`config.mk`:
```
export PLATFORM = ihp-sg13g2
export DESIGN_NAME = io_controller
export DESIGN_NICKNAME = d
export VERILOG_FILES = /design/src/rtl/io_controller_pkg.sv /design/src/rtl/io_controller_debouncer.sv /design/src/rtl/io_controller.sv
export SDC_FILE = /design/constraint.sdc
export NUM_CORES = 1
export LEC_CHECK = 0
export BUFFER_PORTS_ARGS = -buffer_cell sg13g2_buf_2
export CORE_MARGIN = 20
export CORE_UTILIZATION = 23
export DETAILED_ROUTE_END_ITERATION = 8
export MAX_ROUTING_LAYER = Metal4
export PLACE_DENSITY_LB_ADDON = 0.15
export SYNTH_ARGS = -nofsm -noshare
export SYNTH_HDL_FRONTEND = slang
export SYNTH_HIERARCHICAL = 1
export SYNTH_SLANG_ARGS = --single-unit
```
`constraint.sdc`:
```
create_clock -name clock -period 2.1 [get_ports clock]
set_clock_uncertainty 0.1 [all_clocks]
set_input_delay 0.105 -clock clock [delete_from_list [all_inputs] [get_ports clock]]
set_output_delay 0.105 -clock clock [all_outputs]
set_load 0.01 [all_outputs]
```
`src/rtl/io_controller_pkg.sv`:
```
// ---------------------------------------------------------------------------
// io_controller_pkg
//   Shared definitions for the board-side I/O stage:
//   - DIGIT_COUNT : number of multiplexed seven-segment digits
//   - digit_idx_t : index of the currently lit digit (value 3 never used)
//   - hex7()      : nibble to active-high {g,f,e,d,c,b,a} glyph
//   - next_digit(): digit index advance 0 -> 1 -> 2 -> 0
// ---------------------------------------------------------------------------
package io_controller_pkg;

    localparam int DIGIT_COUNT = 3;

    typedef enum logic [1:0] {
        DIGIT_0 = 2'd0,
        DIGIT_1 = 2'd1,
        DIGIT_2 = 2'd2
    } digit_idx_t;

    function automatic logic [6:0] hex7(input logic [3:0] nibble);
        hex7 = 7'h00;
        case (nibble)
            4'h0: hex7 = 7'h3F;
            4'h1: hex7 = 7'h06;
            4'h2: hex7 = 7'h5B;
            4'h3: hex7 = 7'h4F;
            4'h4: hex7 = 7'h66;
            4'h5: hex7 = 7'h6D;
            4'h6: hex7 = 7'h7D;
            4'h7: hex7 = 7'h07;
            4'h8: hex7 = 7'h7F;
            4'h9: hex7 = 7'h6F;
            4'hA: hex7 = 7'h77;
            4'hB: hex7 = 7'h7C;
            4'hC: hex7 = 7'h39;
            4'hD: hex7 = 7'h5E;
            4'hE: hex7 = 7'h79;
            4'hF: hex7 = 7'h71;
        endcase
    endfunction

    function automatic digit_idx_t next_digit(input digit_idx_t idx);
        case (idx)
            DIGIT_0: next_digit = DIGIT_1;
            DIGIT_1: next_digit = DIGIT_2;
            default: next_digit = DIGIT_0;
        endcase
    endfunction

endpackage

```
`src/rtl/io_controller_debouncer.sv`:
```
// ---------------------------------------------------------------------------
// io_debouncer
//   One input bit: SYNC_STAGES-deep synchroniser followed by a stability
//   counter. A synced value that differs from the accepted value for
//   DEBOUNCE_CYCLES consecutive cycles becomes the new accepted value; any
//   return to the accepted value restarts the count from zero.
// Ports
//   clock    in  system clock
//   reset    in  asynchronous active-low reset
//   i_pin    in  raw asynchronous pin
//   o_value  out accepted (debounced) value
//   o_accept out high in the cycle before o_value changes, i.e. the new
//                value is loaded on the coming edge
// ---------------------------------------------------------------------------
module io_debouncer
    import io_controller_pkg::*;
#(
    parameter int SYNC_STAGES     = 2,
    parameter int DEBOUNCE_CYCLES = 50000
) (
    input  logic clock,
    input  logic reset,
    input  logic i_pin,
    output logic o_value,
    output logic o_accept
);

    localparam int                CNT_W   = $clog2(DEBOUNCE_CYCLES);
    localparam logic [CNT_W-1:0]  CNT_MAX = CNT_W'(DEBOUNCE_CYCLES - 1);

    logic [SYNC_STAGES-1:0] r_sync;
    logic [CNT_W-1:0]       r_cnt;
    logic                   r_value;
    logic                   w_synced;
    logic                   w_differs;
    logic                   w_accept;

    assign w_synced  = r_sync[SYNC_STAGES-1];
    assign w_differs = (w_synced != r_value);
    assign w_accept  = w_differs && (r_cnt == CNT_MAX);

    // NOTE: state is updated with non-blocking assignments so every flop
    // samples the pre-edge values, which is what makes the sync chain shift.
    always_ff @(posedge clock or negedge reset) begin
        if (!reset) begin
            r_sync  <= '0;
            r_cnt   <= '0;
            r_value <= 1'b0;
        end else begin
            r_sync <= {r_sync[SYNC_STAGES-2:0], i_pin};
            if (!w_differs) begin
                r_cnt <= '0;
            end else if (w_accept) begin
                r_value <= w_synced;
                r_cnt   <= '0;
            end else begin
                r_cnt <= r_cnt + CNT_W'(1);
            end
        end
    end

    assign o_value  = r_value;
    assign o_accept = w_accept;

endmodule

```
`src/rtl/io_controller.sv`:
```
// ---------------------------------------------------------------------------
// io_controller
//   Board-side I/O stage between the FPGA pins and the core's io bus.
// Ports
//   clock          in  system clock, rising edge
//   reset          in  asynchronous active-low reset
//   pin_in         in  raw switch/button pins [IO_WIDTH]
//   io_input_bus   out debounced pins to the core [IO_WIDTH]
//   io_input_event out one-cycle pulse in the cycle io_input_bus changes
//   io_output_bus  in  core output value [IO_WIDTH]
//   led_out        out registered io_output_bus [IO_WIDTH]
//   seg_out        out segments {g,f,e,d,c,b,a}, active-low
//   digit_en       out digit anodes, active-low, bit0 = least significant
// ---------------------------------------------------------------------------
module io_controller
    import io_controller_pkg::*;
#(
    parameter int IO_WIDTH        = 11,
    parameter int SYNC_STAGES     = 2,
    parameter int DEBOUNCE_CYCLES = 50000,
    parameter int REFRESH_CYCLES  = 50000
) (
    input  logic                clock,
    input  logic                reset,
    input  logic [IO_WIDTH-1:0] pin_in,
    output logic [IO_WIDTH-1:0] io_input_bus,
    output logic                io_input_event,
    input  logic [IO_WIDTH-1:0] io_output_bus,
    output logic [IO_WIDTH-1:0] led_out,
    output logic [6:0]          seg_out,
    output logic [DIGIT_COUNT-1:0] digit_en
);

    localparam int               REF_W   = $clog2(REFRESH_CYCLES);
    localparam logic [REF_W-1:0] REF_MAX = REF_W'(REFRESH_CYCLES - 1);

    logic [IO_WIDTH-1:0] w_value;
    logic [IO_WIDTH-1:0] w_accept;
    logic [10:0]         w_led_ext;
    logic [3:0]          w_nibble;
    logic [REF_W-1:0]    r_refresh;
    digit_idx_t          r_digit;

    // ---------------- input path ----------------
    for (genvar i = 0; i < IO_WIDTH; i++) begin : g_deb
        io_debouncer #(
            .SYNC_STAGES     (SYNC_STAGES),
            .DEBOUNCE_CYCLES (DEBOUNCE_CYCLES)
        ) u_deb (
            .clock    (clock),
            .reset    (reset),
            .i_pin    (pin_in[i]),
            .o_value  (w_value[i]),
            .o_accept (w_accept[i])
        );
    end

    assign io_input_bus = w_value;

    // Accept strobes are sampled on the same edge that loads the new bus
    // value, so the pulse coincides with the change and simultaneous bits
    // merge into one pulse.
    always_ff @(posedge clock or negedge reset) begin
        if (!reset) begin
            io_input_event <= 1'b0;
            led_out        <= '0;
        end else begin
            io_input_event <= |w_accept;
            led_out        <= io_output_bus;
        end
    end

    // ---------------- display path ----------------
    always_ff @(posedge clock or negedge reset) begin
        if (!reset) begin
            r_refresh <= '0;
            r_digit   <= DIGIT_0;
        end else if (r_refresh == REF_MAX) begin
            r_refresh <= '0;
            r_digit   <= next_digit(r_digit);
        end else begin
            r_refresh <= r_refresh + REF_W'(1);
        end
    end

    // NOTE: every variable written here gets a default first, so no path
    // through the block can leave it unassigned and infer a latch.
    always_comb begin
        w_led_ext = '0;
        for (int b = 0; b < IO_WIDTH && b < 11; b++) begin
            w_led_ext[b] = led_out[b];
        end
        w_nibble = w_led_ext[3:0];
        case (r_digit)
            DIGIT_1: w_nibble = w_led_ext[7:4];
            DIGIT_2: w_nibble = {1'b0, w_led_ext[10:8]};
            default: w_nibble = w_led_ext[3:0];
        endcase
    end

    // Segments and anodes share one register stage so they never disagree.
    always_ff @(posedge clock or negedge reset) begin
        if (!reset) begin
            seg_out  <= 7'h7F;
            digit_en <= '1;
        end else begin
            seg_out  <= ~hex7(w_nibble);
            digit_en <= ~(DIGIT_COUNT'(1) << r_digit);
        end
    end

endmodule
```
======== After elaboration in Yosys (flattened, before gate mapping) ========
Memory sizes are Yosys's and may differ from the RTL's.
Index checks and enable logic that the tools add are counted.
word-level totals
  register bits ........................... 249
  ROM bits ................................ 112
  bits of input ports ..................... 24
  output and inout bits ................... 33
  word-level logic and storage cells ...... 129
  memories kept ........................... 1
cells by class
  add/sub/neg operators ................... 12
  eq/ne operators ......................... 25
  shift-type cells ........................ 1
  multiplexer cells ....................... 25
  bitwise operators ....................... 2
  reductions and logical operators ........ 24
memories
  name              depth  bits a word  rd ports  clocked after Yosys merged registers in  wr ports  line                     source
  (name not given)  16     7            1         0                                        0         io_controller_pkg.sv:21  case (nibble)
operator list
  kind                     number
  $mux W16                 23
  $add A16 B1 Y16 const B  12
  $eq A16 B16 Y1 const B   12
  $reduce_and A2 Y1        11
  $logic_and A1 B1 Y1      11
  $ne A1 B1 Y1             11
  $reduce_or A11 Y1        1
  $pmux W4 S2              1
  $not A7 Y7               1
  $pmux W2 S2              1
  $not A3 Y3               1
  $shl A1 B2 Y3 const A    1
  $eq A2 B1 Y1 const B     1
  $eq A2 B2 Y1 const B     1
  $logic_not A2 Y1         1

======== Longest topological paths before layout ========
Gate-level depths: netlist (run 1).
  depth after elaboration ................. 4
  gate-level depth with buffers ........... 7
  depth with buffers taken out ............ 6

======== Hierarchy ========
The synthesis (run 1) kept the hierarchy.
by module, submodules not included
  module         times used  cells an instance  area an instance (sq um)  sequential area each (sq um)
  io_debouncer   11          87                 1640.2                    930.8
  io_controller  1           158                3195.1                    1959.6

======== Worst setup path before layout (run 1) ========
OpenSTA, ideal clock, no wires.
  path type ............................... register to register
  start ................................... register r_digit[1]
  end ..................................... register seg_out[6]
  setup time .............................. 0.138 ns
  arrival time ............................ 0.917 ns
  required time ........................... 1.862 ns
  path slack .............................. 0.945 ns
  cell stages (with the launch flop) ...... 8
  period minus slack after synthesis ...... 1.155 ns
  cell sequence ........................... dfrbpq_1 buf_8 mux2_1 a22oi_1 buf_4 nand2b_1 inv_2 a221oi_1
on the way
  word-level cells in the longest chain between the ends .. 4
  elaborated cells on any way between the ends .. 5
RTL lines
  item                                                 line                  source
  from (decl)                                          io_controller.sv:42   digit_idx_t r_digit;
  from (signal assigned)                               io_controller.sv:80   r_digit <= next_digit(r_digit);
  $eq A2 B2 Y1 / $eq A2 B1 Y1 (equally long branches)  io_controller.sv:94   case (r_digit)
  $pmux W4 S2 (*)                                      io_controller.sv:94
  $mem_v2 Z16 W7 (*)                                   -
  $not A7 Y7 (*)                                       io_controller.sv:107  seg_out <= ~hex7(w_nibble);
  to (signal assigned)                                 io_controller.sv:107
  to (decl)                                            io_controller.sv:30   output logic [6:0] seg_out,
Every way passes the cells marked *; elsewhere a longest branch is shown, timed or not.
A chain may end at the register's enable or synchronous reset.

======== Worst setup path after layout (run 1) ========
  start ................................... register r_digit[1]
  end ..................................... register seg_out[3]
Same word-level chain as after synthesis.

==> impl_metrics.xml, run 1 <==
<?xml version="1.0" encoding="UTF-8"?>
<metrics>
  <group name="status">
    <metric name="result_of_the_run" unit="">complete, no violations</metric>
  </group>
  <group name="final_layout">
    <metric name="n_fill_cell" unit="">6018</metric>
    <metric name="area_growth_syn_to_layout" unit="%">14.4</metric>
    <metric name="final_net_count" unit="">1308</metric>
    <metric name="post-route-util" unit="%">26.8</metric>
    <metric name="final_design_area_no_fill" unit="um2">24300</metric>
    <metric name="num_antenna_cells" unit="">0</metric>
    <metric name="post_route_cells_drive_above_1_share" unit="%">10.7</metric>
  </group>
  <group name="timing">
    <metric name="timing.max_slew.rel_slack" unit="%">85.9</metric>
    <metric name="worst_slew_pin_slew" unit="ps">353</metric>
    <metric name="setup_slack" unit="ps">621</metric>
    <metric name="final_min_period_over_clock_period" unit="%">70.4</metric>
    <metric name="grt_setup_unrepaired" unit="">false</metric>
    <metric name="count_of_endpoints_failing_hold_in_the_final_timing_report" unit="">0</metric>
    <metric name="number_of_max_fanout_violations_in_the_final_report" unit="">0</metric>
    <metric name="fmax" unit="GHz">0.676</metric>
    <metric name="hold_ws" unit="ps">90.8</metric>
    <metric name="finalMaxSlewViolations" unit="">0</metric>
    <metric name="fin_tns_setup" unit="ps">0</metric>
    <metric name="finalSetupViolations" unit="">0</metric>
    <metric name="final_period_minus_worst_setup_slack" unit="ps">1480</metric>
  </group>
  <group name="synth">
    <metric name="synthCells" unit="">1115</metric>
    <metric name="synth-simple-area-share" unit="%">23.8</metric>
    <metric name="synth_common_cells" unit="">dfrbpq_1 (249), nor2_1 (207), xnor2_1 (153)</metric>
    <metric name="synth-compound-area-share" unit="%">1.32</metric>
    <metric name="synth.avg_cell_area" unit="um2">19.0</metric>
    <metric name="yosys_most_used_dff" unit="">dfrbpq_1</metric>
    <metric name="synth_top_cells_by_area" unit="">dfrbpq_1 (57%), xnor2_1 (10%), nor2_1 (7.1%)</metric>
    <metric name="synth.ff_latch_count" unit="">249</metric>
    <metric name="synth_nets" unit="">1139</metric>
    <metric name="yosys.cell_count.top_type" unit="">dfrbpq_1</metric>
    <metric name="synth_cell_type_count" unit="">32</metric>
    <metric name="synth-xor-area-share" unit="%">12.9</metric>
    <metric name="netlist.area_leader.share" unit="%">57.4</metric>
    <metric name="synth-seq-area-share" unit="%">57.4</metric>
    <metric name="synthMuxAreaShare" unit="%">2.06</metric>
    <metric name="synth_area_leader_cell" unit="">dfrbpq_1</metric>
    <metric name="syn_area" unit="um2">21200</metric>
    <metric name="ys.warnings.count" unit="">14</metric>
    <metric name="main_combinational_cell_family_by_area_after_synthesis" unit="">simple AND/OR/NAND/NOR gates</metric>
  </group>
  <group name="route">
    <metric name="metal2Wirelength" unit="mm">17.7</metric>
    <metric name="number_of_drc_markers_after_the_initial_detailed_route_iteration" unit="">230</metric>
    <metric name="detail_route.vias_per_cell" unit="">6.15</metric>
    <metric name="drt-pass1-iter-count" unit="">4</metric>
    <metric name="wl_per_cell" unit="um">26.0</metric>
    <metric name="routed_wl" unit="mm">33.4</metric>
    <metric name="ant_nets" unit="">0</metric>
    <metric name="vias" unit="">7894</metric>
    <metric name="drc" unit="">0</metric>
    <metric name="routed-wl-metal4" unit="um">123</metric>
    <metric name="detailroute.wirelength.metal3" unit="mm">15.6</metric>
  </group>
  <group name="worst_hold_path">
    <metric name="worst_hold_class" unit="">reg -&gt; reg</metric>
    <metric name="min_from" unit="">g_deb[2].u_deb/r_sync[0]$_DFF_PN0_</metric>
  </group>
  <group name="place">
    <metric name="dp_hpwl" unit="mm">23.9</metric>
    <metric name="placement.setup.worst_slack" unit="ps">619</metric>
    <metric name="placement.cell_area" unit="um2">22000</metric>
    <metric name="port_buffers" unit="">56</metric>
    <metric name="gp_congestion" unit="">0.614</metric>
  </group>
  <group name="clock_tree">
    <metric name="root_buffer" unit="">buf_16</metric>
    <metric name="clock-sinks" unit="">249</metric>
    <metric name="tritoncts.num_buffers" unit="">41</metric>
    <metric name="worst_setup_hold_path_clk_slew" unit="ps">20</metric>
    <metric name="cts_repair_resize_count" unit="">0</metric>
    <metric name="cts-hold-fix-buffers" unit="">23</metric>
    <metric name="insertion_delay" unit="ps">260</metric>
    <metric name="cts.path.max_buffers" unit="">3</metric>
    <metric name="post-cts-setup-buffers" unit="">0</metric>
    <metric name="h-tree-depth" unit="">3</metric>
    <metric name="clock_tree_from_tritoncts" unit="">built</metric>
  </group>
  <group name="critical_path">
    <metric name="timing.critical_path.from_type" unit="">flip-flop</metric>
    <metric name="crit_path_end_kind" unit="">flip-flop</metric>
    <metric name="crit_required" unit="ps">2140</metric>
    <metric name="critical_path.startpoint" unit="">r_digit[1]$_DFFE_PN0P_</metric>
    <metric name="critPathArrivalTime" unit="ps">1520</metric>
    <metric name="critical_path_class" unit="">reg -&gt; reg</metric>
    <metric name="regToRegStartpoint" unit="">r_digit[1]$_DFFE_PN0P_</metric>
    <metric name="critPathMaxFanout" unit="">8</metric>
  </group>
  <group name="floorplan">
    <metric name="initial_core_util" unit="%">23.4</metric>
    <metric name="core_area" unit="um2">90600</metric>
    <metric name="die_width" unit="um">344</metric>
    <metric name="io_pins" unit="">57</metric>
    <metric name="die_y" unit="um">344</metric>
    <metric name="core.rowCount" unit="">79</metric>
    <metric name="well_tap_count" unit="">0</metric>
    <metric name="die-area" unit="um2">118000</metric>
  </group>
  <group name="global_route">
    <metric name="antenna_found_initial" unit="">0</metric>
    <metric name="largest_net_degree_at_the_start_of_global_routing" unit="">9</metric>
    <metric name="globalRoute.totalOverflow" unit="">0</metric>
    <metric name="gr-usage-all-layers" unit="%">5.27</metric>
    <metric name="via_count_of_the_first_global_routing_pass" unit="">8540</metric>
    <metric name="grt_pass1_wl" unit="mm">54.5</metric>
  </group>
  <group name="power_and_ir_drop">
    <metric name="peakVddDrop" unit="V">0.00642</metric>
    <metric name="pwr_density_cell" unit="nW/um2">461</metric>
    <metric name="static_leakage_power" unit="nW">4270</metric>
  </group>
  <group name="job">
    <metric name="drv_cap" unit="">0</metric>
  </group>
</metrics>
-- power by group --
part,switching [mW],internal [mW],total (mW)
sequential,0.0515,6.49,6.54
combinational,0.151,0.112,0.263
clock,1.47,2.91,4.39
total,1.68,9.51,11.2
-- final timing paths --
path	to	slack, ps	depth (start not counted)
max	seg_out[3]$_DFF_PN1_	620	6
min	g_deb[2].u_deb/r_sync[1]$_DFF_PN0_	90	0
max reg2reg	seg_out[3]$_DFF_PN1_	620	6
min reg2reg	g_deb[2].u_deb/r_sync[1]$_DFF_PN0_	90	0
max in group asynchronous	g_deb[10].u_deb/r_cnt[12]$_DFF_PN0_	800	5
min in group asynchronous	g_deb[6].u_deb/r_cnt[0]$_DFF_PN0_	380	2
-- placed cells by master (no fill, tap or decap), drive strengths merged --
master and instances:
dfrbpq 249, nor2 208, buf 173, xnor2 153, nand2 74, nor4 71
nand3 50, nand4 49, inv 41, nor3 40, xor2 36, or2 24
dlygate4sd3 23, mux2 22, nand2b 16, nor2b 15, a21o 12, and4 11
a21oi 6, and2 5, o21ai 3, a22oi 1, a221oi 1, mux4 1
-- stage by stage --
stage                     instances  total power, mW
final                          1284             11.2
after global routing           1284             11.5
after CTS                      1284             11.3
after detailed placement       1218             6.83
after global placement         1218             6.83
after floorplan                1115             6.68
-- flip-flops by register name (all words and copies together), names as in the netlist --
signal,flops
g_deb.u_deb/r_cnt,176
g_deb.u_deb/r_sync,22
r_refresh,16
g_deb.u_deb/o_value,11
led_out,11
seg_out,7
digit_en,3
r_digit,2
io_input_event,1
-- worst max-delay path, cell delays in order (launching register included) --
cell	delay, ps
dfrbpq_1	180
buf_1	170
buf_1	170
nor2_1	60
a22oi_1	290
nand2b_1	190
mux4_1	210
-- cell families (layout without fill, tap and decap cells) --
| group | count (synthesis) | after routing |
|---|---|---|
| and+or+nand+nor | 563 | 563 |
| DFF | 249 | 249 |
| xor gates and xnor gates | 189 | 189 |
| buffers and inverters | 68 | 237 |
| AOI/OAI and AO/OA | 23 | 23 |
| muxes | 23 | 23 |
-- routing by layer --
| metal | vias to the layer above | GRT usage, % | share of wire, % |
|---|---|---|---|
| Metal1 | 4313 | - | - |
| Metal2 | 3542 | 8.91 | 53 |
| Metal3 | 39 | 6.58 | 47 |
| Metal4 | 0 | 0 | 0.37 |
| Metal5 | - | - | 0 |
-- area by class of cell --
type,instances,area (um2),share of cell area (%)
flip-flops and latches,249,12200,50.2
multi-input cells,798,8510,35.0
clock buffers,42,1910,7.84
repair buffers,154,1450,5.98
inverters,40,220,0.904
clock inverters,1,5.44,0.0224
(Power assumes the default switching activity.)
==> run 2, diff against run 1 <==
- clock period: 2.1 -> 1.5 ns (I/O delays scaled with it)
==> run 2 against run 1 <==
Against the previous run: global-route usage down 0.065 points; combinational power up 49%; utilization up 0.25 points; critical path type unchanged; worst hold slack worse by 1.0 ps; largest cell class unchanged; clock power up 39%; highest routed layer unchanged.
==> impl_metrics.xml, run 2 (synthesis gave the netlist of run 1 again) <==
<?xml version="1.0" encoding="UTF-8"?>
<metrics>
  <group name="status">
    <metric name="result_of_the_run" unit="">complete, no violations</metric>
  </group>
  <group name="timing">
    <metric name="grt_setup_unrepaired" unit="">false</metric>
    <metric name="final_period_minus_worst_setup_slack" unit="ps">1330</metric>
    <metric name="setup_slack" unit="ps">172</metric>
    <metric name="finalSetupViolations" unit="">0</metric>
    <metric name="finalMaxSlewViolations" unit="">0</metric>
    <metric name="number_of_max_fanout_violations_in_the_final_report" unit="">0</metric>
    <metric name="count_of_endpoints_failing_hold_in_the_final_timing_report" unit="">0</metric>
    <metric name="timing.max_slew.rel_slack" unit="%">87.4</metric>
    <metric name="fmax" unit="GHz">0.753</metric>
    <metric name="fin_tns_setup" unit="ps">0</metric>
    <metric name="worst_slew_pin_slew" unit="ps">315</metric>
    <metric name="final_min_period_over_clock_period" unit="%">88.5</metric>
  </group>
  <group name="final_layout">
    <metric name="final_design_area_no_fill" unit="um2">24500</metric>
    <metric name="register_with_the_most_flip_flops" unit="">g_deb.u_deb/r_cnt</metric>
    <metric name="post_route_cells_drive_above_1_share" unit="%">11.6</metric>
    <metric name="largest_registers" unit="">g_deb.u_deb/r_cnt x176, g_deb.u_deb/r_sync x22, r_refresh x16</metric>
    <metric name="final_net_count" unit="">1329</metric>
    <metric name="area_growth_syn_to_layout" unit="%">15.4</metric>
    <metric name="largest_register_ffs" unit="">176</metric>
    <metric name="final_common_cell" unit="">dfrbpq_1</metric>
    <metric name="num_antenna_cells" unit="">0</metric>
    <metric name="most_frequent_cells_in_the_layout" unit="">dfrbpq_1 (249), nor2_1 (207), xnor2_1 (153)</metric>
  </group>
  <group name="place">
    <metric name="port_buffers" unit="">56</metric>
    <metric name="dp_hpwl" unit="mm">24.1</metric>
    <metric name="placement.cell_area" unit="um2">22200</metric>
    <metric name="gp_congestion" unit="">0.612</metric>
    <metric name="placement.setup.worst_slack" unit="ps">110</metric>
  </group>
  <group name="worst_hold_path">
    <metric name="min_from" unit="">g_deb[9].u_deb/r_sync[0]$_DFF_PN0_</metric>
    <metric name="min_to" unit="">g_deb[9].u_deb/r_sync[1]$_DFF_PN0_</metric>
    <metric name="worst_hold_class" unit="">reg -&gt; reg</metric>
    <metric name="worst_hold_path.num_cells" unit="">0</metric>
  </group>
  <group name="global_route">
    <metric name="largest_net_degree_at_the_start_of_global_routing" unit="">9</metric>
    <metric name="grt_use_metal2" unit="%">8.58</metric>
    <metric name="globalRoute.busiestLayer" unit="">Metal2</metric>
    <metric name="gr-usage-all-layers" unit="%">5.21</metric>
    <metric name="use_metal3" unit="%">6.67</metric>
    <metric name="grt_util_metal4" unit="%">0</metric>
    <metric name="via_count_of_the_first_global_routing_pass" unit="">8537</metric>
    <metric name="grt_pass1_wl" unit="mm">53.6</metric>
    <metric name="antenna_found_initial" unit="">0</metric>
    <metric name="globalRoute.totalOverflow" unit="">0</metric>
  </group>
  <group name="clock_tree">
    <metric name="h-tree-depth" unit="">3</metric>
    <metric name="worst_setup_hold_path_clk_slew" unit="ps">20</metric>
    <metric name="clock-sinks" unit="">249</metric>
    <metric name="post-cts-setup-buffers" unit="">0</metric>
    <metric name="clock_tree_from_tritoncts" unit="">built</metric>
    <metric name="insertion_delay" unit="ps">260</metric>
    <metric name="cts.path.max_buffers" unit="">3</metric>
    <metric name="root_buffer" unit="">buf_16</metric>
    <metric name="tritoncts.num_buffers" unit="">41</metric>
  </group>
  <group name="critical_path">
    <metric name="ff2ff_path_depth" unit="">6</metric>
    <metric name="critPathArrivalTime" unit="ps">1370</metric>
    <metric name="r2r-end" unit="">seg_out[0]$_DFF_PN1_</metric>
    <metric name="critPathMaxFanout" unit="">8</metric>
    <metric name="crit_required" unit="ps">1540</metric>
    <metric name="crit_path_end_kind" unit="">flip-flop</metric>
    <metric name="timing.critical_path.from_type" unit="">flip-flop</metric>
    <metric name="reg2reg_setup_slack" unit="ps">170</metric>
    <metric name="critical_path_class" unit="">reg -&gt; reg</metric>
    <metric name="regToRegStartpoint" unit="">r_digit[1]$_DFFE_PN0P_</metric>
  </group>
  <group name="power_and_ir_drop">
    <metric name="pwr_density_cell" unit="nW/um2">638</metric>
    <metric name="peakVddDrop" unit="V">0.00788</metric>
    <metric name="static_leakage_power" unit="nW">4260</metric>
    <metric name="finalPower" unit="mW">15.7</metric>
  </group>
  <group name="route">
    <metric name="wl_per_cell" unit="um">25.6</metric>
    <metric name="drc" unit="">0</metric>
    <metric name="number_of_drc_markers_after_the_initial_detailed_route_iteration" unit="">236</metric>
    <metric name="ant_nets" unit="">0</metric>
    <metric name="routed_wl" unit="mm">33.5</metric>
    <metric name="drt-pass1-iter-count" unit="">4</metric>
    <metric name="vias" unit="">7891</metric>
    <metric name="detail_route.vias_per_cell" unit="">6.05</metric>
  </group>
  <group name="floorplan">
    <metric name="io_pins" unit="">57</metric>
    <metric name="die_y" unit="um">344</metric>
    <metric name="core.rowCount" unit="">79</metric>
    <metric name="die-area" unit="um2">118000</metric>
    <metric name="core_area" unit="um2">90600</metric>
    <metric name="die_width" unit="um">344</metric>
    <metric name="well_tap_count" unit="">0</metric>
    <metric name="initial_core_util" unit="%">23.4</metric>
  </group>
  <group name="job">
    <metric name="drv_cap" unit="">0</metric>
  </group>
</metrics>
run 2: metal layers:
layer | routed length [um] | vias to the layer above
Metal2 | 17500 | 3516
Metal1 | - | 4355
Metal5 | 0 | -
Metal3 | 15900 | 20
Metal4 | 73 | 0
run 2: worst max-delay path: stages, from the launching register on:
cell and delay (ps):
dfrbpq_1 250, buf_1 160, mux2_1 180, mux2_1 200, nand2b_1 170, a21oi_1 90
nor3_1 50
run 2: worst max path at each step:
stage                     slack (ps)                               start                  endpoint
after detailed placement         110   g_deb[6].u_deb/r_cnt[0]$_DFF_PN0_  io_input_event$_DFF_PN0_
after floorplan                  350              r_digit[1]$_DFFE_PN0P_      seg_out[6]$_DFF_PN1_
after global placement            80   g_deb[6].u_deb/r_cnt[0]$_DFF_PN0_  io_input_event$_DFF_PN0_
final                            170              r_digit[1]$_DFFE_PN0P_      seg_out[0]$_DFF_PN1_
after CTS                        100  g_deb[3].u_deb/r_cnt[11]$_DFF_PN0_  io_input_event$_DFF_PN0_
after global routing              20   g_deb[6].u_deb/r_cnt[0]$_DFF_PN0_  io_input_event$_DFF_PN0_
run 2: repair_timing:
item | CTS | global route
hold buffers | 22 | 0
setup endpoints to repair | 0 | 1
gates resized for setup | 0 | 1
endpoints found under the hold margin | 22 | 0
run 2: area by class of cell:
| cell class | count | area (um2) |
|---|---|---|
| Clock buffer | 42 | 1910 |
| Multi-Input combinational cell | 798 | 8520 |
| Fill cell | 6007 | 66100 |
| Timing Repair Buffer | 175 | 1670 |
| Clock inverter | 1 | 5.44 |
| Inverter | 40 | 220 |
| Sequential cell | 249 | 12200 |
run 2: through the flow:
step | hold slack (ps) | std cells | util, %
2_1_floorplan | 7.23 | 1115 | -
3_3_place_gp | 66.7 | 1240 | 24.5
3_5_place_dp | 66.1 | 1240 | 24.5
4_1_cts | 89.8 | 1305 | 27.1
5_1_grt | 88.8 | 1305 | 27.1
6_report | 89.8 | 1305 | 27.1
run 2: where the power goes:
part	switching (mW)	internal [mW]	total, mW
Sequential	0.0680	9.08	9.15
Combinational	0.222	0.171	0.393
Clock	2.03	4.08	6.11
Total	2.32	13.3	15.7
==> run 3, diff against run 2 <==
- ABC_AREA: default -> 1
==> run 3 against run 2 <==
Against the previous run: utilization grew 0.99 points; wire length shrank 5.4%; critical path depth grew 3; largest cell class unchanged; critical endpoint is now g_deb[1].u_deb/r_cnt[15]$_DFF_PN0_; die area shrank 4.7%; total power shrank 0.18%; synthesized cell count grew 5.8%; combinational power shrank 2%; flip-flop and latch count is the same.
==> impl_metrics.xml, run 3 <==
<?xml version="1.0" encoding="UTF-8"?>
<metrics>
  <group name="synth">
    <metric name="yosys.cell_count.top_type" unit="">dfrbpq_1</metric>
    <metric name="synth.avg_cell_area" unit="um2">17.0</metric>
    <metric name="synth_top_cells_by_area" unit="">dfrbpq_1 (61%), nor2_1 (7.4%), nor3_1 (6.7%)</metric>
    <metric name="syn_area" unit="um2">20100</metric>
    <metric name="yosys_most_used_dff" unit="">dfrbpq_1</metric>
    <metric name="synthCells" unit="">1180</metric>
    <metric name="netlist.area_leader.share" unit="%">60.6</metric>
    <metric name="synth_nets" unit="">1204</metric>
    <metric name="synth_common_cells" unit="">dfrbpq_1 (249), nor2_1 (206), inv_1 (197)</metric>
    <metric name="synth.ff_latch_count" unit="">249</metric>
    <metric name="synth_area_leader_cell" unit="">dfrbpq_1</metric>
    <metric name="synth_cell_type_count" unit="">25</metric>
    <metric name="ys.warnings.count" unit="">14</metric>
    <metric name="synth-seq-area-share" unit="%">60.6</metric>
  </group>
  <group name="timing">
    <metric name="grt_setup_unrepaired" unit="">true</metric>
    <metric name="final_min_period_over_clock_period" unit="%">96.0</metric>
    <metric name="hold_ws" unit="ps">90.8</metric>
    <metric name="final_period_minus_worst_setup_slack" unit="ps">1440</metric>
    <metric name="count_of_endpoints_failing_hold_in_the_final_timing_report" unit="">0</metric>
    <metric name="number_of_max_fanout_violations_in_the_final_report" unit="">0</metric>
    <metric name="finalSetupViolations" unit="">0</metric>
    <metric name="timing.max_slew.rel_slack" unit="%">90.1</metric>
    <metric name="fmax" unit="GHz">0.694</metric>
    <metric name="worst_slew_pin_slew" unit="ps">247</metric>
    <metric name="setup_slack" unit="ps">59.7</metric>
    <metric name="finalMaxSlewViolations" unit="">0</metric>
  </group>
  <group name="clock_tree">
    <metric name="root_buffer" unit="">buf_16</metric>
    <metric name="worst_setup_hold_path_clk_slew" unit="ps">30</metric>
    <metric name="clock-sinks" unit="">249</metric>
    <metric name="tritoncts.num_buffers" unit="">41</metric>
    <metric name="clock_tree_from_tritoncts" unit="">built</metric>
    <metric name="insertion_delay" unit="ps">260</metric>
    <metric name="cts.path.max_buffers" unit="">3</metric>
    <metric name="h-tree-depth" unit="">3</metric>
  </group>
  <group name="place">
    <metric name="dp_hpwl" unit="mm">23.2</metric>
    <metric name="placement.cell_area" unit="um2">21600</metric>
    <metric name="dpl.cell_count" unit="">1347</metric>
    <metric name="placement.setup.worst_slack" unit="ps">55.8</metric>
    <metric name="gp_congestion" unit="">0.609</metric>
    <metric name="port_buffers" unit="">56</metric>
  </group>
  <group name="route">
    <metric name="ant_nets" unit="">0</metric>
    <metric name="number_of_drc_markers_after_the_initial_detailed_route_iteration" unit="">231</metric>
    <metric name="routed_wl" unit="mm">31.7</metric>
    <metric name="wl_per_cell" unit="um">22.0</metric>
    <metric name="drc" unit="">0</metric>
    <metric name="vias" unit="">8142</metric>
    <metric name="detail_route.vias_per_cell" unit="">5.67</metric>
    <metric name="drt-pass1-iter-count" unit="">4</metric>
  </group>
  <group name="critical_path">
    <metric name="critPathArrivalTime" unit="ps">1480</metric>
    <metric name="crit_path_end_kind" unit="">flip-flop</metric>
    <metric name="ff2ff_path_depth" unit="">9</metric>
    <metric name="critical_path.startpoint" unit="">g_deb[1].u_deb/r_cnt[1]$_DFF_PN0_</metric>
    <metric name="critPathMaxFanout" unit="">4</metric>
    <metric name="reg2reg_setup_slack" unit="ps">60</metric>
    <metric name="regToRegStartpoint" unit="">g_deb[1].u_deb/r_cnt[1]$_DFF_PN0_</metric>
    <metric name="r2r-end" unit="">g_deb[1].u_deb/r_cnt[15]$_DFF_PN0_</metric>
    <metric name="timing.critical_path.from_type" unit="">flip-flop</metric>
    <metric name="critical_path_class" unit="">reg -&gt; reg</metric>
    <metric name="crit_required" unit="ps">1540</metric>
  </group>
  <group name="global_route">
    <metric name="via_count_of_the_first_global_routing_pass" unit="">8732</metric>
    <metric name="globalRoute.totalOverflow" unit="">0</metric>
    <metric name="largest_net_degree_at_the_start_of_global_routing" unit="">9</metric>
    <metric name="antenna_found_initial" unit="">0</metric>
    <metric name="gr-usage-all-layers" unit="%">5.20</metric>
    <metric name="grt_pass1_wl" unit="mm">51.7</metric>
  </group>
  <group name="final_layout">
    <metric name="post_route_cells_drive_above_1_share" unit="%">17.2</metric>
    <metric name="register_with_the_most_flip_flops" unit="">g_deb.u_deb/r_cnt</metric>
    <metric name="largest_registers" unit="">g_deb.u_deb/r_cnt x176, g_deb.u_deb/r_sync x22, r_refresh x16</metric>
    <metric name="area_of_all_sequential_standard_cells" unit="um2">12200</metric>
    <metric name="post-route-util" unit="%">28.1</metric>
    <metric name="num_antenna_cells" unit="">0</metric>
    <metric name="most_frequent_cells_in_the_layout" unit="">dfrbpq_1 (227), nor2_1 (203), inv_1 (198)</metric>
    <metric name="n_fill_cell" unit="">5763</metric>
    <metric name="area_growth_syn_to_layout" unit="%">19.9</metric>
    <metric name="final_common_cell" unit="">dfrbpq_1</metric>
    <metric name="final_net_count" unit="">1461</metric>
    <metric name="total_area_of_multi_input_combinational_cells" unit="um2">6700</metric>
    <metric name="final-instance-count-excl-fill" unit="">1437</metric>
    <metric name="largest_register_ffs" unit="">176</metric>
    <metric name="final_design_area_no_fill" unit="um2">24100</metric>
  </group>
  <group name="status">
    <metric name="result_of_the_run" unit="">complete, no violations</metric>
  </group>
  <group name="floorplan">
    <metric name="die_y" unit="um">336</metric>
    <metric name="core.rowCount" unit="">77</metric>
    <metric name="die-area" unit="um2">113000</metric>
    <metric name="well_tap_count" unit="">0</metric>
    <metric name="initial_core_util" unit="%">23.4</metric>
    <metric name="io_pins" unit="">57</metric>
    <metric name="die_width" unit="um">336</metric>
    <metric name="core_area" unit="um2">85900</metric>
  </group>
  <group name="power_and_ir_drop">
    <metric name="static_leakage_power" unit="nW">3980</metric>
    <metric name="peakVddDrop" unit="V">0.0151</metric>
    <metric name="pwr_density_cell" unit="nW/um2">648</metric>
  </group>
  <group name="worst_hold_path">
    <metric name="worst_hold_path.num_cells" unit="">0</metric>
    <metric name="min_from" unit="">g_deb[6].u_deb/r_sync[0]$_DFF_PN0_</metric>
    <metric name="min_to" unit="">g_deb[6].u_deb/r_sync[1]$_DFF_PN0_</metric>
    <metric name="worst_hold_class" unit="">reg -&gt; reg</metric>
  </group>
  <group name="job">
    <metric name="drv_cap" unit="">0</metric>
  </group>
</metrics>
[run 3: what timing repair did]
action / CTS / global route
gates resized for setup: 0 / 28
hold buffers: 23 / 0
setup endpoints to repair: 0 / 26
setup buffers: 0 / 24
endpoints found under the hold margin: 24 / 0
[run 3: worst max-delay path, cell delays in order (launching register included)]
cell and delay [ps]:
dfrbpq_2 190, nand2_2 70, nor3_2 110, nand4_1 160, nor3_2 130, nand4_1 170, nor3_2 190, nand2_2 90
nand2b_2 30, nor2b_2 90
[run 3: how the worst max path moves through the flow]
stage / to / cells past startpoint
6_report: g_deb[1].u_deb/r_cnt[15]$_DFF_PN0_ / 9
5_1_grt: g_deb[0].u_deb/r_cnt[15]$_DFF_PN0_ / 9
4_1_cts: io_input_event$_DFF_PN0_ / 8
3_5_place_dp: io_input_event$_DFF_PN0_ / 8
3_3_place_gp: io_input_event$_DFF_PN0_ / 8
2_1_floorplan: r_refresh[15]$_DFF_PN0_ / 9
[run 3: cells by family after synthesis]
kind of cell / share of synthesized area [%]
buf+inv: 6.16
flops: 60.6
compound gates: 2.26
simple gates: 28.6
mux: 0.992
xor+xnor: 1.30
[run 3: per-layer routing]
metal	GRT usage [%]	wire length [um]	share of wire, %
Metal5	-	0	0
Metal2	8.42	16400	52
Metal4	0	46	0.15
Metal3	6.78	15200	48
[run 3: final cells by class]
cell class              count  share of cell area, %
clock buffers              42                   7.90
flip-flops and latches    249                   50.8
clock inverters             1                 0.0226
repair buffers            226                   8.74
multi-input cells         711                   27.8
inverters                 208                   4.78
[run 3: where the power goes]
group	internal, mW	switching [mW]
registers	9.08	0.0412
clock network	4.08	2.03
logic	0.156	0.231
[run 3: stage by stage]
stage / setup TNS (ps) / total power, mW
2_1_floorplan: -28.7 / 9.31
3_3_place_gp: 0 / 9.54
3_5_place_dp: 0 / 9.54
4_1_cts: 0 / 15.8
5_1_grt: -337 / 16.1
6_report: 0 / 15.6
